[config.mk]
export PLATFORM = asap7
export DESIGN_NAME = id_ex_stage_flat
export DESIGN_NICKNAME = d
export VERILOG_FILES = /design/src/rtl/id_ex_stage_pkg.sv /design/src/rtl/id_ex_stage_if.sv /design/src/rtl/id_ex_stage_imm_gen.sv /design/src/rtl/id_ex_stage.sv /design/src/flat_wrapper.sv
export SDC_FILE = /design/constraint.sdc
export NUM_CORES = 1
export LEC_CHECK = 0
export BUFFER_PORTS_ARGS = -buffer_cell BUFx2_ASAP7_75t_R
export CORE_AREA = 1 1 15.4 15.6
export CORNER = BC
export CTS_CLUSTER_DIAMETER = 8
export DETAILED_ROUTE_END_ITERATION = 10
export DIE_AREA = 0 0 16.4 16.6
export PLACE_DENSITY = 0.77
export SETUP_SLACK_MARGIN = 50.0
export SLEW_MARGIN = 25
export SYNTH_ARGS = -nofsm -noshare
export SYNTH_HDL_FRONTEND = slang
export SYNTH_HIERARCHICAL = 1
export SYNTH_MINIMUM_KEEP_SIZE = 0
export SYNTH_SLANG_ARGS = --single-unit
[constraint.sdc]
# times in ps, capacitances in fF
create_clock -name clock -period 280 [get_ports clock]
set_input_delay 84 -clock clock [delete_from_list [all_inputs] [get_ports clock]]
set_output_delay 84 -clock clock [all_outputs]
set_load 1 [all_outputs]
[src/rtl/id_ex_stage_pkg.sv]
// Shared decode definitions for the ID/EX stage and the ALU: opcodes, bubble fields, operand-B select.
package id_ex_stage_pkg;

  localparam logic [6:0] OP_LW   = 7'b0000011;
  localparam logic [6:0] OP_SW   = 7'b0100011;
  localparam logic [6:0] OP_ALUI = 7'b0010011;
  localparam logic [6:0] OP_ALUR = 7'b0110011;

  typedef enum logic [1:0] {
    BSEL_RS2,
    BSEL_IMM_I,
    BSEL_IMM_S
  } bsel_e;

  typedef struct packed {
    logic [6:0] op;
    logic [2:0] funct3;
    logic [6:0] funct7;
    logic [4:0] rd;
    logic       regwrite;
    logic       valid;
  } idex_ctrl_t;

  // A bubble is an ALUopI with every field cleared, so the ALU sees a harmless no-op.
  localparam idex_ctrl_t BUBBLE_CTRL = '{
    op:       OP_ALUI,
    funct3:   3'b000,
    funct7:   7'b0000000,
    rd:       5'd0,
    regwrite: 1'b0,
    valid:    1'b0
  };

  function automatic logic op_supported(input logic [6:0] op);
    return (op == OP_LW) || (op == OP_SW) || (op == OP_ALUI) || (op == OP_ALUR);
  endfunction

endpackage

[src/rtl/id_ex_stage_if.sv]
// Bus between the decode/ID-EX stage (master) and the surrounding pipeline (slave).
interface id_ex_stage_if #(
  parameter int XLEN  = 32,
  parameter int CNT_W = 16
);
  logic [31:0]      IFIDinstr;
  logic             IFIDvalid;
  logic [4:0]       rs1_addr;
  logic [4:0]       rs2_addr;
  logic [XLEN-1:0]  rs1_data;
  logic [XLEN-1:0]  rs2_data;
  logic [4:0]       EXMEMrd;
  logic [4:0]       MEMWBrd;
  logic             EXMEMregwrite;
  logic             MEMWBregwrite;
  logic [XLEN-1:0]  EXMEMALUOut;
  logic [XLEN-1:0]  MEMWBvalue;
  logic             flush;
  logic             hold;
  logic [6:0]       IDEXop;
  logic [2:0]       IDEXfunct3;
  logic [6:0]       IDEXfunct7;
  logic [XLEN-1:0]  IDEXA;
  logic [XLEN-1:0]  IDEXB;
  logic [XLEN-1:0]  IDEXstore;
  logic [4:0]       IDEXrd;
  logic             IDEXregwrite;
  logic             IDEXvalid;
  logic             IDEXillegal;
  logic             IFIDstall;
  logic [CNT_W-1:0] stall_count;

  modport master (
    input  IFIDinstr, IFIDvalid, rs1_data, rs2_data,
    input  EXMEMrd, MEMWBrd, EXMEMregwrite, MEMWBregwrite, EXMEMALUOut, MEMWBvalue,
    input  flush, hold,
    output rs1_addr, rs2_addr,
    output IDEXop, IDEXfunct3, IDEXfunct7, IDEXA, IDEXB, IDEXstore,
    output IDEXrd, IDEXregwrite, IDEXvalid, IDEXillegal, IFIDstall, stall_count
  );

  modport slave (
    output IFIDinstr, IFIDvalid, rs1_data, rs2_data,
    output EXMEMrd, MEMWBrd, EXMEMregwrite, MEMWBregwrite, EXMEMALUOut, MEMWBvalue,
    output flush, hold,
    input  rs1_addr, rs2_addr,
    input  IDEXop, IDEXfunct3, IDEXfunct7, IDEXA, IDEXB, IDEXstore,
    input  IDEXrd, IDEXregwrite, IDEXvalid, IDEXillegal, IFIDstall, stall_count
  );
endinterface

[src/rtl/id_ex_stage_imm_gen.sv]
// imm_gen: combinational I/S immediate extraction with sign extension, plus the operand-B source.
module id_ex_stage_imm_gen
  import id_ex_stage_pkg::*;
#(
  parameter int XLEN = 32
) (
  input  logic [31:0]     instr,
  output logic [XLEN-1:0] imm,
  output bsel_e           bsel
);

  logic [6:0] op;
  logic       unused_bits;

  assign op          = instr[6:0];
  assign unused_bits = ^instr[19:12];

  always_comb begin
    bsel = BSEL_IMM_I;
    if (op == OP_ALUR) begin
      bsel = BSEL_RS2;
    end else if (op == OP_SW) begin
      bsel = BSEL_IMM_S;
    end
  end

  always_comb begin
    imm = {{(XLEN-12){instr[31]}}, instr[31:20]};
    if (bsel == BSEL_IMM_S) begin
      imm = {{(XLEN-12){instr[31]}}, instr[31:25], instr[11:7]};
    end
  end

endmodule

[src/rtl/id_ex_stage.sv]
// Decode stage and ID/EX register: operand select, load-use bubble insertion, flush/hold.
// Define IDEX_FWD_EN to forward EX/MEM and MEM/WB results into the operands.
module id_ex_stage
  import id_ex_stage_pkg::*;
#(
  parameter int XLEN  = 32,
  parameter int CNT_W = 16
) (
  input logic            clock,
  input logic            reset,
  id_ex_stage_if.master  bus
);

  logic [6:0]       op;
  logic [4:0]       rs1;
  logic [4:0]       rs2;
  logic             uses_rs2;
  logic [XLEN-1:0]  imm;
  bsel_e            bsel;
  logic [XLEN-1:0]  rs1_val;
  logic [XLEN-1:0]  rs2_val;
  logic             hazard;

  idex_ctrl_t       ctrl_q, ctrl_d;
  logic [XLEN-1:0]  a_q, a_d;
  logic [XLEN-1:0]  b_q, b_d;
  logic [XLEN-1:0]  store_q, store_d;
  logic             illegal_q, illegal_d;
  logic [CNT_W-1:0] stall_cnt_q, stall_cnt_d;

  function automatic logic [CNT_W-1:0] sat_inc(input logic [CNT_W-1:0] v);
    return (&v) ? v : v + {{(CNT_W-1){1'b0}}, 1'b1};
  endfunction

  assign op           = bus.IFIDinstr[6:0];
  assign rs1          = bus.IFIDinstr[19:15];
  assign rs2          = bus.IFIDinstr[24:20];
  assign bus.rs1_addr = rs1;
  assign bus.rs2_addr = rs2;
  assign uses_rs2     = (op == OP_ALUR) || (op == OP_SW);

  id_ex_stage_imm_gen #(.XLEN(XLEN)) u_imm_gen (
    .instr (bus.IFIDinstr),
    .imm   (imm),
    .bsel  (bsel)
  );

`ifdef IDEX_FWD_EN
  // The younger result (EX/MEM) wins over MEM/WB when both target the same register.
  always_comb begin
    rs1_val = bus.rs1_data;
    if (bus.EXMEMregwrite && (bus.EXMEMrd != 5'd0) && (bus.EXMEMrd == rs1)) begin
      rs1_val = bus.EXMEMALUOut;
    end else if (bus.MEMWBregwrite && (bus.MEMWBrd != 5'd0) && (bus.MEMWBrd == rs1)) begin
      rs1_val = bus.MEMWBvalue;
    end
  end

  always_comb begin
    rs2_val = bus.rs2_data;
    if (bus.EXMEMregwrite && (bus.EXMEMrd != 5'd0) && (bus.EXMEMrd == rs2)) begin
      rs2_val = bus.EXMEMALUOut;
    end else if (bus.MEMWBregwrite && (bus.MEMWBrd != 5'd0) && (bus.MEMWBrd == rs2)) begin
      rs2_val = bus.MEMWBvalue;
    end
  end
`else
  logic unused_fwd;
  assign unused_fwd = ^{bus.EXMEMrd, bus.MEMWBrd, bus.EXMEMregwrite, bus.MEMWBregwrite,
                        bus.EXMEMALUOut, bus.MEMWBvalue};
  assign rs1_val    = bus.rs1_data;
  assign rs2_val    = bus.rs2_data;
`endif

  // rs2 only counts as a source for the formats that actually read it; I-type bits 24:20 are immediate.
  assign hazard = ctrl_q.valid && (ctrl_q.op == OP_LW) && (ctrl_q.rd != 5'd0) && bus.IFIDvalid &&
                  ((ctrl_q.rd == rs1) || (uses_rs2 && (ctrl_q.rd == rs2)));

  assign bus.IFIDstall = !reset && !bus.flush && (bus.hold || hazard);

  always_comb begin
    ctrl_d      = ctrl_q;
    a_d         = a_q;
    b_d         = b_q;
    store_d     = store_q;
    illegal_d   = 1'b0;
    stall_cnt_d = stall_cnt_q;
    if (bus.flush) begin
      ctrl_d  = BUBBLE_CTRL;
      a_d     = '0;
      b_d     = '0;
      store_d = '0;
    end else if (bus.hold) begin
      ctrl_d = ctrl_q;
    end else if (hazard) begin
      ctrl_d      = BUBBLE_CTRL;
      a_d         = '0;
      b_d         = '0;
      store_d     = '0;
      stall_cnt_d = sat_inc(stall_cnt_q);
    end else if (!bus.IFIDvalid || !op_supported(op)) begin
      ctrl_d    = BUBBLE_CTRL;
      a_d       = '0;
      b_d       = '0;
      store_d   = '0;
      illegal_d = bus.IFIDvalid;
    end else begin
      ctrl_d.op       = op;
      ctrl_d.funct3   = bus.IFIDinstr[14:12];
      ctrl_d.funct7   = ((op == OP_ALUR) || (op == OP_ALUI)) ? bus.IFIDinstr[31:25] : 7'd0;
      ctrl_d.rd       = (op == OP_SW) ? 5'd0 : bus.IFIDinstr[11:7];
      ctrl_d.regwrite = (op != OP_SW);
      ctrl_d.valid    = 1'b1;
      a_d             = rs1_val;
      b_d             = (bsel == BSEL_RS2) ? rs2_val : imm;
      store_d         = (op == OP_SW) ? rs2_val : '0;
    end
  end

  // ID/EX register boundary
  always_ff @(posedge clock) begin
    if (reset) begin
      ctrl_q      <= '0;
      a_q         <= '0;
      b_q         <= '0;
      store_q     <= '0;
      illegal_q   <= 1'b0;
      stall_cnt_q <= '0;
    end else begin
      ctrl_q      <= ctrl_d;
      a_q         <= a_d;
      b_q         <= b_d;
      store_q     <= store_d;
      illegal_q   <= illegal_d;
      stall_cnt_q <= stall_cnt_d;
    end
  end

  assign bus.IDEXop       = ctrl_q.op;
  assign bus.IDEXfunct3   = ctrl_q.funct3;
  assign bus.IDEXfunct7   = ctrl_q.funct7;
  assign bus.IDEXrd       = ctrl_q.rd;
  assign bus.IDEXregwrite = ctrl_q.regwrite;
  assign bus.IDEXvalid    = ctrl_q.valid;
  assign bus.IDEXA        = a_q;
  assign bus.IDEXB        = b_q;
  assign bus.IDEXstore    = store_q;
  assign bus.IDEXillegal  = illegal_q;
  assign bus.stall_count  = stall_cnt_q;

endmodule

[src/flat_wrapper.sv]
// flat-port wrapper written by rule: the top's interface ports become plain ports
module id_ex_stage_flat import id_ex_stage_pkg::*;
#(
  parameter int XLEN  = 32,
  parameter int CNT_W = 16
)
  (clock, reset, bus_IFIDinstr, bus_IFIDvalid, bus_rs1_data, bus_rs2_data, bus_EXMEMrd, bus_MEMWBrd, bus_EXMEMregwrite, bus_MEMWBregwrite, bus_EXMEMALUOut, bus_MEMWBvalue, bus_flush, bus_hold, bus_rs1_addr, bus_rs2_addr, bus_IDEXop, bus_IDEXfunct3, bus_IDEXfunct7, bus_IDEXA, bus_IDEXB, bus_IDEXstore, bus_IDEXrd, bus_IDEXregwrite, bus_IDEXvalid, bus_IDEXillegal, bus_IFIDstall, bus_stall_count);
  id_ex_stage_if #(.XLEN(XLEN), .CNT_W(CNT_W)) bus_i ();
  input logic clock;
  input logic reset;
  input wire logic [$bits(bus_i.IFIDinstr)-1:0] bus_IFIDinstr;
  input wire logic [$bits(bus_i.IFIDvalid)-1:0] bus_IFIDvalid;
  input wire logic [$bits(bus_i.rs1_data)-1:0] bus_rs1_data;
  input wire logic [$bits(bus_i.rs2_data)-1:0] bus_rs2_data;
  input wire logic [$bits(bus_i.EXMEMrd)-1:0] bus_EXMEMrd;
  input wire logic [$bits(bus_i.MEMWBrd)-1:0] bus_MEMWBrd;
  input wire logic [$bits(bus_i.EXMEMregwrite)-1:0] bus_EXMEMregwrite;
  input wire logic [$bits(bus_i.MEMWBregwrite)-1:0] bus_MEMWBregwrite;
  input wire logic [$bits(bus_i.EXMEMALUOut)-1:0] bus_EXMEMALUOut;
  input wire logic [$bits(bus_i.MEMWBvalue)-1:0] bus_MEMWBvalue;
  input wire logic [$bits(bus_i.flush)-1:0] bus_flush;
  input wire logic [$bits(bus_i.hold)-1:0] bus_hold;
  output wire logic [$bits(bus_i.rs1_addr)-1:0] bus_rs1_addr;
  output wire logic [$bits(bus_i.rs2_addr)-1:0] bus_rs2_addr;
  output wire logic [$bits(bus_i.IDEXop)-1:0] bus_IDEXop;
  output wire logic [$bits(bus_i.IDEXfunct3)-1:0] bus_IDEXfunct3;
  output wire logic [$bits(bus_i.IDEXfunct7)-1:0] bus_IDEXfunct7;
  output wire logic [$bits(bus_i.IDEXA)-1:0] bus_IDEXA;
  output wire logic [$bits(bus_i.IDEXB)-1:0] bus_IDEXB;
  output wire logic [$bits(bus_i.IDEXstore)-1:0] bus_IDEXstore;
  output wire logic [$bits(bus_i.IDEXrd)-1:0] bus_IDEXrd;
  output wire logic [$bits(bus_i.IDEXregwrite)-1:0] bus_IDEXregwrite;
  output wire logic [$bits(bus_i.IDEXvalid)-1:0] bus_IDEXvalid;
  output wire logic [$bits(bus_i.IDEXillegal)-1:0] bus_IDEXillegal;
  output wire logic [$bits(bus_i.IFIDstall)-1:0] bus_IFIDstall;
  output wire logic [$bits(bus_i.stall_count)-1:0] bus_stall_count;
  assign bus_i.IFIDinstr = bus_IFIDinstr;
  assign bus_i.IFIDvalid = bus_IFIDvalid;
  assign bus_i.rs1_data = bus_rs1_data;
  assign bus_i.rs2_data = bus_rs2_data;
  assign bus_i.EXMEMrd = bus_EXMEMrd;
  assign bus_i.MEMWBrd = bus_MEMWBrd;
  assign bus_i.EXMEMregwrite = bus_EXMEMregwrite;
  assign bus_i.MEMWBregwrite = bus_MEMWBregwrite;
  assign bus_i.EXMEMALUOut = bus_EXMEMALUOut;
  assign bus_i.MEMWBvalue = bus_MEMWBvalue;
  assign bus_i.flush = bus_flush;
  assign bus_i.hold = bus_hold;
  assign bus_rs1_addr = bus_i.rs1_addr;
  assign bus_rs2_addr = bus_i.rs2_addr;
  assign bus_IDEXop = bus_i.IDEXop;
  assign bus_IDEXfunct3 = bus_i.IDEXfunct3;
  assign bus_IDEXfunct7 = bus_i.IDEXfunct7;
  assign bus_IDEXA = bus_i.IDEXA;
  assign bus_IDEXB = bus_i.IDEXB;
  assign bus_IDEXstore = bus_i.IDEXstore;
  assign bus_IDEXrd = bus_i.IDEXrd;
  assign bus_IDEXregwrite = bus_i.IDEXregwrite;
  assign bus_IDEXvalid = bus_i.IDEXvalid;
  assign bus_IDEXillegal = bus_i.IDEXillegal;
  assign bus_IFIDstall = bus_i.IFIDstall;
  assign bus_stall_count = bus_i.stall_count;
  id_ex_stage #(.XLEN(XLEN), .CNT_W(CNT_W)) u_core (.clock(clock), .reset(reset), .bus(bus_i));
endmodule
==> reports/results.txt, run 1 <==
Yosys top cell by area: DFFHQNx1
Cell Pwr Density: 14,900 nW/µm²
Synth Warn #: 34
Clock Latency Late Sink: 62 ps
Placed Area: 108 µm²
Kind of critical path: register to primary output
Largest net degree at the start of global routing: 76
Synth area leaders: DFFHQNx1, AO32x1, INVx1, BUFx2, AO21x1
Place WS: -5.33 ps
Share of layout cells above drive strength 1: 43.4%
Min Clock Period, post-route: 303 ps
Gate Count Post-Synth: 711
Crit start category: register
Core ar.: 206 µm²
FMAX: 3.30 GHz
Grt total ovfl: 0
FF+latch count, synth: 133
Worst Max-Slew Pin Slew: 130 ps
RSZ-0062 raised after global routing: yes
Top-Level Pins: 325
Finished Cell Area: 116 µm²
Die Ht: 16.6 µm
Main synth FF type: DFFHQNx1
Synth cell types: 36
Finished Layout Cells: 1,040
Via-per-instance ratio: 7.10
H-tree depth: 4
Hold WS: 31.3 ps
P&R area growth vs syn: 30.4%
Peak supply drop: 4.40 mV
IO Port Bufs: 245
Routed Antenna Nets: 0
Top cell type's share of synthesized area: 43.6%
Final period utilization: 108%
Clock Skews: 3.81 ps
# DRC: 0
Final Net Count: 1,098
Worst EP required: 196 ps
Vias post-DR: 7,386
# rows: 53
Die width: 16.4 µm
Final Hold Viols: 0
Post-synthesis cell area: 88.9 µm²
Syn Area/Cell: 0.125 µm²
Placed Cells: 1,003
CP Max Fanout: 4
Final wirelength: 2330 µm
CTS tree: built
Sequential-to-total area share from yosys stat: 43.6%
Failing checks: negative setup slack
CTS root buf: BUFx4
Max cap viols: 0
CTS Buf Count: 17
DR WL/cell: 2.24 µm
Hold WC Path Type: primary input to register
Max Slew Vio Count: 0
Max Buffers Root-to-Sink: 2
Worst slew margin: 59.5%
Hold buffer count at CTS: 0
CTS Sinks: 133
First-pass GRT wire length: 3500 µm
Gr usage total: 10.1%
GPL Wtd Cong: 0.584
Final Core Density: 56.4%
Async set-reset flop share out of synthesis: 0%
# setup viols final: 1
Starting Density: 43.3%
1st-pass router iterations: 4
Final setup margin: -22.7 ps
Die area: 272 µm²
Most instantiated library cell after synthesis: INVx1
Pleak: 77.3 nW
Crit path DAT: 219 ps
Drt initial violations: 209
Worst-path clk slew: 13 ps
Status: complete, but fails checks
Final HPWL from detailed placement: 1750 µm
Crit path capture type: primary output
Commonest cells post-synth: INVx1, DFFHQNx1, AO32x1
Vias in the first global route: 6,801
Antenna cells: 0
flip-flops by register name (all words and copies together) (netlist names):
register / flops
u_core/bus.IDEXop: 3
u_core/bus.IDEXB: 32
u_core/bus.IDEXfunct3: 3
u_core/bus.IDEXillegal: 1
u_core/bus.stall_count: 16
u_core/bus.IDEXstore: 32
u_core/bus.IDEXA: 32
u_core/bus.IDEXfunct7: 7
u_core/bus.IDEXregwrite: 1
u_core/bus.IDEXvalid: 1
u_core/bus.IDEXrd: 5
layer usage:
layer / part of all wire [%] / up-vias / wire (µm) / track usage (%)
M4: 13 / 155 / 309 / 5.52
M1: - / 2823 / - / -
M3: 44 / 544 / 1030 / 17.8
M6: 0 / 0 / 0 / 0
M7: 0 / - / 0 / 0
M2: 36 / 3864 / 850 / 22.4
M5: 6.2 / 0 / 145 / 4.39
power by group:
| part | total (mW) | switching, mW | internal [mW] |
|---|---|---|---|
| logic | 0.111 | 0.0573 | 0.0531 |
| registers | 0.719 | 0.000823 | 0.718 |
| clock network | 0.893 | 0.353 | 0.540 |
cells by family (layout without fill, tap and decap cells):
logic type,after synthesis,count (layout),share of synthesized area (%)
buffers and inverters,233,454,15.2
AOI/OAI and AO/OA,184,184,23.4
and+or+nand+nor,150,150,15.8
DFF,133,133,43.6
xor gates and xnor gates,10,10,1.94
other,1,3,0.0492
metrics by stage:
step	setup TNS, ps	total power [mW]
final	-22.7	1.72
after global routing	-31.7	1.75
after CTS	-24.9	1.73
after detailed placement	-117	0.852
after global placement	-110	0.852
after floorplan	-0.276	0.808
placed cells by master, fill, tap and decap left out, drive strengths merged, types with 5 or more instances in the layout:
cell,count
BUF,303
INV,146
DFFHQN,133
AO32,89
AO21,62
AND2,43
AND3,41
NOR2,15
OR3,10
XOR2,10
OR5,8
OR4,8
OA211,7
AO31,7
OR2,7
AND5,7
NAND2,6
AOI21,5
AO22,5
CKINVDC,5
what timing repair did:
item	4_1_cts	5_1_grt
pin swaps	2	0
setup buffers	1	4
resized for setup	7	4
setup endpoints to repair	76	93
hold endpoints to repair	0	0
worst paths after layout:
kind | startpoint | endpoint | slack, ps | cells past startpoint
worst max-delay path | u_core/bus.IDEXrd[0]$_SDFFE_PP0N_ | bus_IFIDstall | -23 | 6
worst min-delay path | bus_rs1_data[26] | u_core/bus.IDEXA[26]$_SDFFE_PP0N_ | 31 | 2
worst max register to register | u_core/bus.IDEXrd[0]$_SDFFE_PP0N_ | u_core/bus.IDEXB[13]$_SDFFE_PP0N_ | 39 | 7
worst min register to register | u_core/bus.stall_count[15]$_SDFFE_PP0P_ | u_core/bus.stall_count[15]$_SDFFE_PP0P_ | 39 | 1
worst max-delay path: stages, from the launching register on:
cell and delay, ps:
DFFHQNx2 52, XOR2x1 20, AND5x2 31, AOI21x1 11, NOR2x1 11, OA21x2 17
BUFx3 13
final cells by class:
class,count,area (µm²)
Clock buffer,22,4.99
Clock inverter,10,2.16
Fill cell,1043,89.6
Inverter,141,6.23
Multi-Input combinational cell,344,39.0
Sequential cell,133,38.9
Tap cell,106,3.09
Tie cell,3,0.131
Timing Repair Buffer,281,21.5
(Power assumes the default switching activity.)
==> run 2, diff against run 1 <==
--- a/config.mk
+++ b/config.mk
@@ -8,3 +8,5 @@
 export BUFFER_PORTS_ARGS = -buffer_cell BUFx2_ASAP7_75t_R
-export CORE_AREA = 1 1 15.4 15.6
+export CELL_PAD_IN_SITES_DETAIL_PLACEMENT = 0
+export CELL_PAD_IN_SITES_GLOBAL_PLACEMENT = 1
+export CORE_AREA = 1 1 17.8 18
 export CORNER = BC
@@ -12,4 +14,5 @@
 export DETAILED_ROUTE_END_ITERATION = 10
-export DIE_AREA = 0 0 16.4 16.6
-export PLACE_DENSITY = 0.77
+export DIE_AREA = 0 0 18.8 19
+export HOLD_SLACK_MARGIN = 8.0
+export PLACE_DENSITY_LB_ADDON = 0.1
 export SETUP_SLACK_MARGIN = 50.0
--- a/constraint.sdc
+++ b/constraint.sdc
@@ -4,2 +4,2 @@
 set_output_delay 84 -clock clock [all_outputs]
-set_load 1 [all_outputs]
+set_load 2 [all_outputs]
==> reports/results.txt, run 2 (synthesis gave the netlist of run 1 again) <==
Hold_sp: bus_rs1_data[26]
1st-pass router iterations: 4
Max Buffers Root-to-Sink: 2
CTS Sinks: 133
Top Metal Used: M5
CTS tree: built
Failing checks: negative setup slack
Multi-input logic area: 38.8 µm²
M4 wire length: 272 µm
Vias in the first global route: 7,065
Peak supply drop: 4.22 mV
Final Core Density: 41.2%
GPL Wtd Cong: 0.540
P&R area growth vs syn: 30.0%
Clock Latency Late Sink: 63 ps
Die area: 357 µm²
Sw frac: 23.8%
Max cap viols: 0
Final Hold Viols: 0
Wl on M2: 991 µm
CTS root buf: BUFx4
Final Power: 1.68 mW
Final period utilization: 109%
Min Clock Period, post-route: 306 ps
H-tree depth: 4
WL M3: 1150 µm
Pleak: 77.5 nW
Int Pwr: 1.28 mW
Grt total ovfl: 0
Via-per-instance ratio: 6.83
Sequential Power Share: 42.7%
# setup viols final: 1
CP startpoint: u_core/bus.IDEXrd[2]$_SDFFE_PP0N_
Kind of critical path: register to primary output
First-pass GRT wire length: 3810 µm
Place WS: -9.03 ps
Final setup margin: -26.1 ps
Antenna cells: 0
Crit path capture type: primary output
Reg-to-Reg Start: u_core/bus.IDEXrd[2]$_SDFFE_PP0N_
Switch Pwr: 0.401 mW
Commonest non-fill, non-tap cell in the layout: BUFx2
Worst Max-Slew Pin Slew: 102 ps
Hold WC Path Type: primary input to register
Worst path slowest cell: DFFHQNx2
Final HPWL from detailed placement: 1900 µm
Seq. cell area: 38.9 µm²
Die width: 18.8 µm
Worst slew margin: 68.3%
Clock Skews: 4.70 ps
Final Net Count: 1,102
Starting Density: 31.7%
Share of layout cells above drive strength 1: 43.6%
Filler Cells Inserted: 1,430
CTS Buf Count: 17
Cell Pwr Density: 14,600 nW/µm²
CP Max Fanout: 4
# rows: 62
Max Slew Vio Count: 0
Crit start category: register
Routed Antenna Nets: 0
Drt initial violations: 165
Final wirelength: 2550 µm
Largest net degree at the start of global routing: 48
RSZ-0062 raised after global routing: yes
Status: complete, but fails checks
# DRC: 0
DR WL/cell: 2.40 µm
Crit path DAT: 222 ps
Clk pwr share: 50.5%
Die Ht: 19 µm
Commonest non-fill, non-tap cells in the layout: BUFx2, INVx1, DFFHQNx1
Top-Level Pins: 325
IO Port Bufs: 245
Vias post-DR: 7,247
Gr usage total: 8.60%
Hold WS: 32.1 ps
Worst-path clk slew: 14 ps
Core ar.: 280 µm²
Logic pwr share: 6.8%
Worst EP required: 196 ps
FMAX: 3.27 GHz
Cell Chain, Critical Path: XOR2x1 -> AND5x2 -> AOI21x1 -> NOR2x1 -> OA21x2 -> BUFx3
CP peak stage delay: 52 ps
run 2: changes by cell type in the layout (fill, tap and decap cells not counted), moves of 2 or more:
cell	previous run	this run
INVx3	2	5
BUFx3	28	37
CKINVDCx5p33	4	0
BUFx6f	8	6
BUFx2	245	241
run 2: power by group through the flow:
stage / Clock (mW) / Combinational (mW) / Sequential, mW
floorplan: 0 / 0.0687 / 0.742
detailed placement: 0 / 0.114 / 0.742
finish: 0.850 / 0.114 / 0.719
CTS: 0.863 / 0.115 / 0.719
global route: 0.886 / 0.120 / 0.718
global placement: 0 / 0.114 / 0.742
run 2: worst max-delay path: cells and delay by family, from the launching register on:
family | cells | cell delay [ps]
flip-flops | 1 | 52
AND/OR/NAND/NOR | 2 | 44
AO/OA/AOI/OAI | 2 | 29
XOR/XNOR | 1 | 20
buffers and inverters | 1 | 14
run 2: metrics by stage:
step	setup TNS [ps]	instances	cell area, µm²
after floorplan	-1.97	713	91.7
after global placement	-297	1021	108
after detailed placement	-282	1021	108
after CTS	-28.5	1057	115
after global routing	-35.8	1061	116
final	-26.1	1061	116
run 2: layer usage:
layer / global-route usage (%) / vias up
M2: 18.4 / 3804
M7: 0 / -
M5: 3.21 / 0
M3: 16.3 / 474
M4: 4.43 / 142
M6: 0 / 0
M1: - / 2827
run 2: repair_timing:
item / CTS / global route
gates resized for setup: 10 / 9
hold buffers: 0 / 0
gates cloned: 0 / 0
setup buffers: 5 / 4
endpoints found under the setup margin: 93 / 93
run 2: final cells by class:
class | count | area share (%)
clock buffer | 21 | 4.11
clock inverter | 10 | 1.05
inverter | 141 | 5.40
multi-input combinational | 344 | 33.6
sequential | 133 | 33.7
tap | 124 | 3.13
tie | 3 | 0.114
timing repair buffer | 285 | 19.0
run 2: path summary, 6_finish.rpt:
kind	endpoint	slack [ps]	cells past startpoint
setup / recovery	bus_IFIDstall	-26	6
hold reg to reg	u_core/bus.stall_count[15]$_SDFFE_PP0P_	40	1
hold / removal	u_core/bus.IDEXA[26]$_SDFFE_PP0N_	32	2
setup reg to reg	u_core/bus.IDEXB[5]$_SDFFE_PP0N_	33	7
